## config.mk

```make
export PLATFORM = ihp-sg13g2
export DESIGN_NAME = score_bar_tracker_flat
export DESIGN_NICKNAME = d
export VERILOG_FILES = /design/src/rtl/pong_display_pkg.sv /design/src/rtl/score_bar_tracker_if.sv /design/src/rtl/score_lane.sv /design/src/rtl/score_bar_tracker.sv /design/src/flat_wrapper.sv
export SDC_FILE = /design/constraint.sdc
export NUM_CORES = 1
export LEC_CHECK = 0
export BUFFER_PORTS_ARGS = -buffer_cell sg13g2_buf_4
export CORE_MARGIN = 35
export CORE_UTILIZATION = 44
export CTS_CLUSTER_SIZE = 8
export DETAILED_ROUTE_END_ITERATION = 8
export HOLD_SLACK_MARGIN = 0.03
export SLEW_MARGIN = 10
export SYNTH_ARGS = -nofsm -noshare
export SYNTH_HDL_FRONTEND = slang
export SYNTH_HIERARCHICAL = 1
export SYNTH_SLANG_ARGS = --single-unit
```

## constraint.sdc

```tcl
create_clock -name clk -period 2.67 [get_ports clk]
set_input_delay 0 -clock clk [delete_from_list [all_inputs] [get_ports clk]]
set_output_delay 0 -clock clk [all_outputs]
set_load 0.005 [all_outputs]
```

## src/rtl/pong_display_pkg.sv

```systemverilog
// Shared definitions for the pong overlay renderers: game-state encoding,
// winner codes and default tick-bar geometry.
package pong_display_pkg;

    typedef enum logic [1:0] {
        ST_IDLE = 2'd0,
        ST_PLAY = 2'd1,
        ST_OVER = 2'd2
    } game_state_e;

    localparam logic [1:0] WIN_NONE = 2'b00;
    localparam logic [1:0] WIN_P0   = 2'b01;
    localparam logic [1:0] WIN_P1   = 2'b10;
    localparam logic [1:0] WIN_DRAW = 2'b11;

    localparam logic [9:0] BAR_TOP   = 10'd20;
    localparam logic [9:0] BAR_BOT   = 10'd25;
    localparam logic [9:0] BAR_W     = 10'd5;
    localparam logic [9:0] BAR_SPACE = 10'd5;

    localparam bit DIR_RIGHT = 1'b0;
    localparam bit DIR_LEFT  = 1'b1;

    // A player running out means the other one wins; both out is a draw.
    function automatic logic [1:0] winner_code(input logic p0_out, input logic p1_out);
        return {p0_out, p1_out};
    endfunction

endpackage

```

## src/rtl/score_bar_tracker_if.sv

```systemverilog
// Game-logic / display-controller side signals of the score bar tracker.
interface score_bar_tracker_if #(
    parameter int LIVES_W = 4
);
    logic               frame_tick;
    logic               new_game;
    logic [1:0]         miss;
    logic [9:0]         xpix;
    logic [9:0]         ypix;
    logic [LIVES_W-1:0] lives0;
    logic [LIVES_W-1:0] lives1;
    logic               game_over;
    logic [1:0]         winner;
    logic               pixval;
    logic               altcolor;

    modport master (
        output frame_tick, new_game, miss, xpix, ypix,
        input  lives0, lives1, game_over, winner, pixval, altcolor
    );

    modport slave (
        input  frame_tick, new_game, miss, xpix, ypix,
        output lives0, lives1, game_over, winner, pixval, altcolor
    );
endinterface

```

## src/rtl/score_lane.sv

```systemverilog
// One player's lives counter, lost-bar blink timer and bar hit test.
// DIRECTION selects whether bars grow rightward from START or leftward from it.
module score_lane
    import pong_display_pkg::*;
#(
    parameter int         MAX_LIVES    = 7,
    parameter int         LIVES_W      = 4,
    parameter logic [9:0] START        = 10'd50,
    parameter bit         DIRECTION    = DIR_RIGHT,
    parameter logic [9:0] TOP          = BAR_TOP,
    parameter logic [9:0] BOT          = BAR_BOT,
    parameter logic [9:0] W            = BAR_W,
    parameter logic [9:0] SPACE        = BAR_SPACE,
    parameter int         BLINK_FRAMES = 32,
    parameter int         BLINK_HALF   = 4
) (
    input  logic               clk,
    input  logic               rst_n,
    input  logic               reload_i,
    input  logic               miss_i,
    input  logic               frame_tick_i,
    input  logic [9:0]         xpix_i,
    input  logic [9:0]         ypix_i,
    output logic [LIVES_W-1:0] lives_o,
    output logic               lit_o,
    output logic               blink_o
);

    localparam int                  BLINK_W = $clog2(BLINK_FRAMES + 1);
    localparam logic [BLINK_W-1:0]  HALF_V  = BLINK_W'(BLINK_HALF);
    localparam logic [9:0]          PITCH   = W + SPACE;

    logic [LIVES_W-1:0] lives_q, lives_d;
    logic [LIVES_W-1:0] blink_idx_q, blink_idx_d;
    logic [BLINK_W-1:0] blink_cnt_q, blink_cnt_d;
    logic [BLINK_W-1:0] blink_quot;
    logic               blink_on;

    always_comb begin
        lives_d     = lives_q;
        blink_idx_d = blink_idx_q;
        blink_cnt_d = blink_cnt_q;
        if (reload_i) begin
            lives_d     = LIVES_W'(MAX_LIVES);
            blink_idx_d = '0;
            blink_cnt_d = '0;
        end else if (miss_i && lives_q != '0) begin
            lives_d     = lives_q - LIVES_W'(1);
            blink_idx_d = lives_q - LIVES_W'(1);
            blink_cnt_d = BLINK_W'(BLINK_FRAMES);
        end else if (frame_tick_i && blink_cnt_q != '0) begin
            blink_cnt_d = blink_cnt_q - BLINK_W'(1);
        end
    end

    always_ff @(posedge clk or negedge rst_n) begin
        if (!rst_n) begin
            lives_q     <= LIVES_W'(MAX_LIVES);
            blink_idx_q <= '0;
            blink_cnt_q <= '0;
        end else begin
            lives_q     <= lives_d;
            blink_idx_q <= blink_idx_d;
            blink_cnt_q <= blink_cnt_d;
        end
    end

    assign blink_quot = blink_cnt_q / HALF_V;
    assign blink_on   = (blink_cnt_q != '0) && blink_quot[0];

    // Bars never overlap, so at most one index can match the pixel.
    always_comb begin
        logic [9:0] lo;
        logic [9:0] hi;
        logic       in_y;
        lit_o   = 1'b0;
        blink_o = 1'b0;
        in_y    = (ypix_i > TOP) && (ypix_i <= BOT);
        for (int i = 0; i < MAX_LIVES; i++) begin
            if (DIRECTION == DIR_RIGHT) begin
                lo = START + 10'(i) * PITCH;
                hi = lo + W;
            end else begin
                hi = START - 10'(i) * PITCH;
                lo = hi - W;
            end
            if (in_y && xpix_i >= lo && xpix_i < hi) begin
                if (LIVES_W'(i) < lives_q) lit_o = 1'b1;
                if (blink_on && LIVES_W'(i) == blink_idx_q) blink_o = 1'b1;
            end
        end
    end

    assign lives_o = lives_q;

endmodule

```

## src/rtl/score_bar_tracker.sv

```systemverilog
// Tracks both players' lives from miss events, detects game over / winner and
// renders the two tick-bar gauges into the pixel stream with a registered output.
module score_bar_tracker
    import pong_display_pkg::*;
#(
    parameter int         MAX_LIVES    = 7,
    parameter int         LIVES_W      = 4,
    parameter logic [9:0] LEFT_START   = 10'd50,
    parameter logic [9:0] RIGHT_START  = 10'd590,
    parameter logic [9:0] TOP          = BAR_TOP,
    parameter logic [9:0] BOT          = BAR_BOT,
    parameter logic [9:0] W            = BAR_W,
    parameter logic [9:0] SPACE        = BAR_SPACE,
    parameter int         BLINK_FRAMES = 32,
    parameter int         BLINK_HALF   = 4
) (
    input  logic               clk,
    input  logic               rst_n,
    score_bar_tracker_if.slave bus
);

    game_state_e        state_q, state_d;
    logic [1:0]         winner_q, winner_d;
    logic               pixval_q, altcolor_q;
    logic [1:0]         miss_ok;
    logic [LIVES_W-1:0] lives0, lives1;
    logic               lit0, lit1, blink0, blink1;
    logic               out0, out1;
    logic               over_alt;

    // new_game wins over a simultaneous miss, and misses only count while playing.
    assign miss_ok = (state_q == ST_PLAY && !bus.new_game) ? bus.miss : 2'b00;

    score_lane #(
        .MAX_LIVES(MAX_LIVES), .LIVES_W(LIVES_W), .START(LEFT_START), .DIRECTION(DIR_RIGHT),
        .TOP(TOP), .BOT(BOT), .W(W), .SPACE(SPACE),
        .BLINK_FRAMES(BLINK_FRAMES), .BLINK_HALF(BLINK_HALF)
    ) u_lane0 (
        .clk(clk), .rst_n(rst_n), .reload_i(bus.new_game), .miss_i(miss_ok[0]),
        .frame_tick_i(bus.frame_tick), .xpix_i(bus.xpix), .ypix_i(bus.ypix),
        .lives_o(lives0), .lit_o(lit0), .blink_o(blink0)
    );

    score_lane #(
        .MAX_LIVES(MAX_LIVES), .LIVES_W(LIVES_W), .START(RIGHT_START), .DIRECTION(DIR_LEFT),
        .TOP(TOP), .BOT(BOT), .W(W), .SPACE(SPACE),
        .BLINK_FRAMES(BLINK_FRAMES), .BLINK_HALF(BLINK_HALF)
    ) u_lane1 (
        .clk(clk), .rst_n(rst_n), .reload_i(bus.new_game), .miss_i(miss_ok[1]),
        .frame_tick_i(bus.frame_tick), .xpix_i(bus.xpix), .ypix_i(bus.ypix),
        .lives_o(lives1), .lit_o(lit1), .blink_o(blink1)
    );

    assign out0 = miss_ok[0] && (lives0 == LIVES_W'(1));
    assign out1 = miss_ok[1] && (lives1 == LIVES_W'(1));

    always_comb begin
        state_d  = state_q;
        winner_d = winner_q;
        if (bus.new_game) begin
            state_d  = ST_PLAY;
            winner_d = WIN_NONE;
        end else if (state_q == ST_PLAY && (out0 || out1)) begin
            state_d  = ST_OVER;
            winner_d = winner_code(out0, out1);
        end
    end

    always_ff @(posedge clk or negedge rst_n) begin
        if (!rst_n) begin
            state_q  <= ST_IDLE;
            winner_q <= WIN_NONE;
        end else begin
            state_q  <= state_d;
            winner_q <= winner_d;
        end
    end

    assign over_alt = (state_q == ST_OVER) &&
                      ((winner_q[0] && lit0) || (winner_q[1] && lit1));

    always_ff @(posedge clk or negedge rst_n) begin
        if (!rst_n) begin
            pixval_q   <= 1'b0;
            altcolor_q <= 1'b0;
        end else begin
            pixval_q   <= lit0 | blink0 | lit1 | blink1;
            altcolor_q <= blink0 | blink1 | over_alt;
        end
    end

    assign bus.lives0    = lives0;
    assign bus.lives1    = lives1;
    assign bus.game_over = (state_q == ST_OVER);
    assign bus.winner    = winner_q;
    assign bus.pixval    = pixval_q;
    assign bus.altcolor  = altcolor_q;

endmodule

```

## src/flat_wrapper.sv

```systemverilog
// flat-port wrapper written by rule: the top's interface ports become plain ports
module score_bar_tracker_flat import pong_display_pkg::*;
#(
    parameter int         MAX_LIVES    = 7,
    parameter int         LIVES_W      = 4,
    parameter logic [9:0] LEFT_START   = 10'd50,
    parameter logic [9:0] RIGHT_START  = 10'd590,
    parameter logic [9:0] TOP          = BAR_TOP,
    parameter logic [9:0] BOT          = BAR_BOT,
    parameter logic [9:0] W            = BAR_W,
    parameter logic [9:0] SPACE        = BAR_SPACE,
    parameter int         BLINK_FRAMES = 32,
    parameter int         BLINK_HALF   = 4
)
  (clk, rst_n, bus_frame_tick, bus_new_game, bus_miss, bus_xpix, bus_ypix, bus_lives0, bus_lives1, bus_game_over, bus_winner, bus_pixval, bus_altcolor);
  score_bar_tracker_if #(.LIVES_W(LIVES_W)) bus_i ();
  input  logic clk;
  input  logic rst_n;
  input wire logic [$bits(bus_i.frame_tick)-1:0] bus_frame_tick;
  input wire logic [$bits(bus_i.new_game)-1:0] bus_new_game;
  input wire logic [$bits(bus_i.miss)-1:0] bus_miss;
  input wire logic [$bits(bus_i.xpix)-1:0] bus_xpix;
  input wire logic [$bits(bus_i.ypix)-1:0] bus_ypix;
  output wire logic [$bits(bus_i.lives0)-1:0] bus_lives0;
  output wire logic [$bits(bus_i.lives1)-1:0] bus_lives1;
  output wire logic [$bits(bus_i.game_over)-1:0] bus_game_over;
  output wire logic [$bits(bus_i.winner)-1:0] bus_winner;
  output wire logic [$bits(bus_i.pixval)-1:0] bus_pixval;
  output wire logic [$bits(bus_i.altcolor)-1:0] bus_altcolor;
  assign bus_i.frame_tick = bus_frame_tick;
  assign bus_i.new_game = bus_new_game;
  assign bus_i.miss = bus_miss;
  assign bus_i.xpix = bus_xpix;
  assign bus_i.ypix = bus_ypix;
  assign bus_lives0 = bus_i.lives0;
  assign bus_lives1 = bus_i.lives1;
  assign bus_game_over = bus_i.game_over;
  assign bus_winner = bus_i.winner;
  assign bus_pixval = bus_i.pixval;
  assign bus_altcolor = bus_i.altcolor;
  score_bar_tracker #(.MAX_LIVES(MAX_LIVES), .LIVES_W(LIVES_W), .LEFT_START(LEFT_START), .RIGHT_START(RIGHT_START), .TOP(TOP), .BOT(BOT), .W(W), .SPACE(SPACE), .BLINK_FRAMES(BLINK_FRAMES), .BLINK_HALF(BLINK_HALF)) u_core (.clk(clk), .rst_n(rst_n), .bus(bus_i));
endmodule
```

==> results_dict.tcl, run 1 <==
set metrics [dict create \
    clk_pin_slew_ps 40 \
    synth_compound_area_share_pct 17.5 \
    cp-end-kind "flop" \
    setup_viol 0 \
    h-tree-depth 3 \
    dieArea_um2 29000 \
    cts_tree "built" \
    post-route-drc-count 0 \
    yosysSeqAreaShare_pct 35.5 \
    yosys-top-cells-count "nor2_1 (38), dfrbpq_1 (32), a21oi_1 (31), inv_1 (27), o21ai_1 (27)" \
    finalCritPeriodShare_pct 47.4 \
    synth_top_area_share_pct 35.5 \
    syn2layout_area_growth_pct 16.5 \
    ys_types 36 \
    drv_slew 0 \
    critPathTopFamily "simple AND/OR/NAND/NOR gates" \
    root_buffer "buf_4" \
    ir_drop_mv 2.29 \
    io_buffers 38 \
    muxShareOfSynthArea_pct 2.46 \
    synth_area_um2 4420 \
    die_w_um 170 \
    gr-total-overflow 0 \
    drtPass1Iterations 4 \
    postCtsHoldBufs 3 \
    rsz0062_at_grt "false" \
    grt_pass1_vias 2448 \
    drv_fanout 0 \
    worst-path-max-fanout 8 \
    fmax_mhz 791 \
    syn_nets 355 \
    rows 25 \
    yosys_register_bits 32 \
    viasPerCell 6.35 \
    grt_pass1_wl_um 15200 \
    numCtsBuffers 9 \
    worstPathArrival_ps 1370 \
    dp_hpwl_um 7850 \
    critPathSlowestCell "dfrbpq_1" \
    min_path_type "input pin to flop" \
    synth_flop_cell "dfrbpq_1" \
    cts.sinks 32 \
    r2r_start "u_core/u_lane1/lives_o[3]" \
    core_region_area_um2 9430 \
    track_usage_pct 4.57 \
    post_drt_wl_per_cell_um 24.9 \
    path_buf_inv 1 \
    startpoint_type "flop" \
    clock_latency_ps 220 \
    instances_no_fill 386 \
    drt_iter0_drc 116 \
    hold_path_startpoint "bus_miss[0]" \
    routed_wl_um 9630 \
    setup_tns_ps 0 \
    ys_warn_count 6 \
    min_period_ps 1260 \
    die_h_um 170 \
    worstMarginPinSlew_ps 260 \
    taps 0 \
    finalHoldWorstSlack_ps 80.7 \
    skew_ps 4.33 \
    synth-xor-area-share_pct 2.30 \
    start_util_pct 46.9 \
    critPathLaunch "u_core/u_lane1/lives_o[3]" \
    synth_comb_area_leader "simple AND/OR/NAND/NOR gates" \
    fin_nets 414 \
    status "completed" \
    yosysTopAreaCell "dfrbpq_1" \
    crit_required_ps 2780 \
    cts_resized 0 \
    path_class "flop to flop" \
    grt_max_degree 9 \
    crit_top_cell "a22oi_1" \
    yosysMostFrequentCell "nor2_1" \
    stdcell_area_um2 5150 \
    num_vias 2453 \
    syn_avg_cell_area_um2 13.4 \
    synth_simple_gate_area_share_pct 36.0 \
    post-cts-setup-buffer-count 0 \
    crit_chain "inv_1, nand2_1, nor2_1, o21ai_1, a22oi_1, a21oi_1, a22oi_1, nor3_1, or3_1" \
    diodes 0 \
    cpPeakStageDelay_ps 250 \
    synth_area_leaders "dfrbpq_1 (35%), a21oi_1 (6.4%), nor2_1 (6.2%), o21ai_1 (5.5%), nor3_1 (3.9%)" \
    io_pins 39 \
    finalHoldViolations 0 \
    gp_congestion 0.500 \
    cts_buffer_depth 2 \
    p_per_area_nw_per_um2 222 \
    dp_cells 374 \
    placed_cell_area_um2 4970 \
    cap_violations 0 \
    slew-limit-headroom_pct 89.6 \
    ant_nets 0 \
    p_leak_nw 285 \
    synthCells 329 \
    antenna_found_initial 0 \
    drive_gt1_share_pct 14.8 \
]
[metal layers]
| layer | routed length [µm] | track usage, % |
|---|---|---|
| Metal3 | 4130 | 7.25 |
| Metal2 | 5280 | 11.5 |
| Metal4 | 219 | 0 |
| Metal5 | 0 | 0 |
[flip-flops by register name, indices dropped and copies added (netlist names)]
name                        flops
u_core/u_lane1/blink_cnt_q      6
u_core/u_lane0/blink_cnt_q      6
u_core/state_q                  2
u_core/u_lane0/lives_o          4
u_core/bus.pixval               1
u_core/u_lane0/blink_idx_q      3
u_core/bus.winner               2
u_core/u_lane1/lives_o          4
u_core/bus.altcolor             1
u_core/u_lane1/blink_idx_q      3
[per-stage QoR]
stage / total power, mW / setup WS [ps] / util, %
floorplan: 0.850 / 1620 / -
global placement: 0.914 / 1260 / 52.7
detailed placement: 0.916 / 1210 / 52.7
CTS: 1.15 / 1420 / 54.6
global route: 1.20 / 1280 / 54.6
finish: 1.15 / 1410 / 54.6
[cells by family (layout without fill, tap and decap cells)]
| kind of cell | count (synthesis) | in the layout |
|---|---|---|
| buffers and inverters | 38 | 95 |
| AO/OA/AOI/OAI | 78 | 78 |
| multiplexers | 6 | 6 |
| XOR/XNOR | 7 | 7 |
| AND/OR/NAND/NOR | 168 | 168 |
| flip-flops | 32 | 32 |
[worst paths after layout]
check                                                end  slack [ps]  cells after the start
max                                  u_core/bus.altcolor        1410                      9
min                                 u_core/bus.winner[1]          80                      4
max reg2reg                          u_core/bus.altcolor        1410                      9
min reg2reg                u_core/u_lane1/blink_cnt_q[0]         310                      2
max in group asynchronous  u_core/u_lane0/blink_idx_q[2]        1770                      4
min in group asynchronous      u_core/u_lane1/lives_o[3]         360                      2
[power breakdown]
group / internal, mW / switching (mW) / total [mW]
logic: 0.0923 / 0.101 / 0.194
clock network: 0.123 / 0.109 / 0.233
registers: 0.697 / 0.0225 / 0.719
[cell type report]
type | count | area [µm²]
fillers | 570 | 4280
multi-input cells | 259 | 2580
flip-flops and latches | 32 | 1570
repair buffers | 59 | 731
inverters | 27 | 147
clock buffers | 9 | 131
[cell usage in the layout, fill, tap and decap left out, types with 2 or more instances in the layout]
master         Yosys  layout
dfrbpq_1          32      32
a21o_1             5       5
nor2_1            38      38
buf_1              5      18
nor2b_1           12      12
a22oi_1            9       9
nand2_1           18      18
or2_1             12      12
xor2_1             2       2
nand2b_1          16      16
buf_4              2      47
a221oi_1           5       5
nand3_1            9       9
mux2_1             6       6
nor4_1             8       8
and3_1             3       3
a21oi_1           31      31
nand4_1            5       5
nor3_1            19      19
or3_1              2       2
and2_1             4       4
inv_1             27      27
or4_1              5       5
o21ai_1           27      27
nor2b_2            2       2
nor4_2             3       3
dlygate4sd3_1      0       3
xnor2_1            5       5
nand3b_1           3       3
and4_1             5       5
[worst register-to-register path: stages, from the launching register on]
cell and delay [ps]:
dfrbpq_1 250, inv_1 100, nand2_1 170, nor2_1 110, o21ai_1 70, a22oi_1 90
a21oi_1 100, a22oi_1 80, nor3_1 50, or3_1 120
(Power assumes the default switching activity.)
==> run 2, diff against run 1 <==
- ABC_AREA: default -> 1
- clock period: 2.67 -> 1.3 ns (I/O delays scaled with it)
==> results_dict.tcl, run 2 <==
set metrics [dict create \
    status "completed" \
    worstPathArrival_ps 1260 \
    min_path_type "input pin to flop" \
    die_h_um 172 \
    post_drt_wl_per_cell_um 20.8 \
    ir_drop_mv 6.67 \
    grt_pass1_wl_um 15600 \
    grt_max_degree 9 \
    yosysTopAreaCell "dfrbpq_1" \
    synth_simple_gate_area_share_pct 44.7 \
    setup_viol 0 \
    synthCells 405 \
    ys_types 20 \
    dp_slack_ps 92.5 \
    diodes 0 \
    rsz0062_at_grt "false" \
    clock_latency_ps 220 \
    gp_congestion 0.528 \
    synth_top_area_share_pct 34.3 \
    yosys-top-cells-count "nand2_1 (67), inv_1 (63), nor2_1 (59), nand3_1 (46)" \
    worst-path-max-fanout 6 \
    crit_chain "inv_4, nor2_1, nand2_1, nand3_1, o21ai_1, nor2_1, nand2_1, inv_1, o21ai_1, nand2_1, nand3_1" \
    taps 0 \
    drt_iter0_drc 128 \
    worstMarginPinSlew_ps 241 \
    h-tree-depth 3 \
    numCtsBuffers 9 \
    startpoint_type "flop" \
    yosysSeqAreaShare_pct 34.3 \
    track_usage_pct 4.58 \
    setup_tns_ps 0 \
    yosysMostFrequentCell "nand2_1" \
    antenna_found_initial 0 \
    viasPerCell 5.72 \
    fillers 610 \
    path_class "flop to flop" \
    dp_hpwl_um 8260 \
    finalCritPeriodShare_pct 89.9 \
    drv_fanout 0 \
    timing.final.ws_setup_ps 131 \
    synth_comb_area_leader "simple AND/OR/NAND/NOR gates" \
    core_region_area_um2 10000 \
    crit_top_cell "nand2_1" \
    ant_nets 0 \
    cts.sinks 32 \
    synth_compound_area_share_pct 11.0 \
    cp-end-kind "flop" \
    synth_area_um2 4570 \
    grt_pass1_vias 2685 \
    synth-xor-area-share_pct 0.953 \
    ys_warn_count 6 \
    post-route-drc-count 0 \
    drive_gt1_share_pct 16.7 \
    yosys_register_bits 32 \
    io_pins 39 \
    root_buffer "buf_4" \
    p_per_area_nw_per_um2 515 \
    synth_area_leaders "dfrbpq_1 (34%), nand2_1 (11%), nor2_1 (9.4%), nand3_1 (9.1%), inv_1 (7.5%)" \
    final_cell_mix "nand2_1 (67), inv_1 (63), nor2_1 (58)" \
    routed_wl_um 9740 \
    clk_pin_slew_ps 40 \
    cap_violations 0 \
    num_vias 2675 \
    start_util_pct 45.7 \
    io_buffers 38 \
    p_leak_nw 309 \
    syn2layout_area_growth_pct 18.0 \
    min_period_ps 1170 \
    cts_tree "built" \
    fin_nets 496 \
    cts_buffer_depth 2 \
    syn_avg_cell_area_um2 11.3 \
    post-cts-setup-buffer-count 0 \
    finalHoldViolations 0 \
    crit_required_ps 1400 \
    cpPeakStageDelay_ps 230 \
    die_w_um 172 \
    reg.largest.list "u_core/u_lane0/blink_cnt_q x6, u_core/u_lane1/blink_cnt_q x6" \
    rows 26 \
    fmax_mhz 855 \
    synth_flop_cell "dfrbpq_1" \
    critPathSlowestCell "dfrbpq_1" \
    slew-limit-headroom_pct 90.4 \
    muxShareOfSynthArea_pct 0 \
    final_common_cell "nand2_1" \
    dieArea_um2 29600 \
    skew_ps 4.67 \
    drtPass1Iterations 4 \
    drv_slew 0 \
    finalHoldWorstSlack_ps 53.3 \
    syn_nets 431 \
    gr-total-overflow 0 \
]
-- run 2: changes by cell type in the layout (fill, tap and decap cells not counted), moves of 8 or more --
cell and change:
or2_1 -12, nor2_1 +20, nor2_2 +14, nor4_1 -8
nand2_1 +49, inv_1 +36, nand3_1 +37, a21oi_1 -10
-- run 2: kinds of logic (layout without fill, tap and decap cells) --
| group | Yosys count | after routing |
|---|---|---|
| AND/OR/NAND/NOR | 243 | 243 |
| buffers and inverters | 72 | 135 |
| AO/OA/AOI/OAI | 55 | 55 |
| XOR/XNOR | 3 | 3 |
| flip-flops | 32 | 32 |
-- run 2: critical path: cells and delay by family (launching register included) --
family | cells | cell delay, ps
buffers and inverters | 2 | 100
and+or+nand+nor | 7 | 580
AOI/OAI and AO/OA | 2 | 140
DFF | 1 | 230
-- run 2: layer usage --
layer   track usage (%)  wire length, µm
Metal5                0                0
Metal3             7.55             4620
Metal4                0               70
Metal2             11.1             5040
-- run 2: report_power, final --
group	total (mW)	internal [mW]	switching [mW]
Sequential	1.62	1.55	0.0695
Combinational	0.678	0.279	0.399
Clock	0.479	0.253	0.226
Total	2.78	2.08	0.694
-- run 2: layout make-up --
| type | instances | area, µm² | area share, % |
|---|---|---|---|
| inverter | 70 | 397 | 7.37 |
| clock buffer | 9 | 131 | 2.42 |
| multi-input combinational | 301 | 2590 | 48.1 |
| sequential | 32 | 1570 | 29.1 |
| timing repair buffer | 56 | 700 | 13.0 |
-- run 2: final timing paths --
kind / start / endpoint / slack, ps / depth (start not counted)
worst max-delay path: u_core/u_lane1/lives_o[2] / u_core/bus.altcolor / 130 / 11
max in group asynchronous: rst_n / u_core/bus.pixval / 640 / 3
min in group asynchronous: rst_n / u_core/u_lane0/blink_cnt_q[1] / 350 / 2
worst min register to register: u_core/u_lane0/blink_cnt_q[3] / u_core/u_lane0/blink_cnt_q[3] / 300 / 2
worst max register to register: u_core/u_lane1/lives_o[2] / u_core/bus.altcolor / 130 / 11
worst min-delay path: bus_miss[0] / u_core/bus.winner[1] / 50 / 5
-- run 2: timing repair --
| item | 4_1_cts | 5_1_grt |
|---|---|---|
| hold endpoints to repair | 3 | 0 |
| hold buffers | 2 | 0 |
| setup endpoints to repair | 0 | 2 |
| gates resized for setup | 0 | 2 |
-- run 2: per-stage QoR --
stage	std cells	total power, mW	util (%)	area (µm²)
6_report	468	2.78	53.9	5390
5_1_grt	468	2.93	53.9	5390
4_1_cts	468	2.79	53.9	5390
3_5_place_dp	457	2.31	52.2	5220
3_3_place_gp	457	2.28	52.2	5220
2_1_floorplan	405	2.08	-	4570
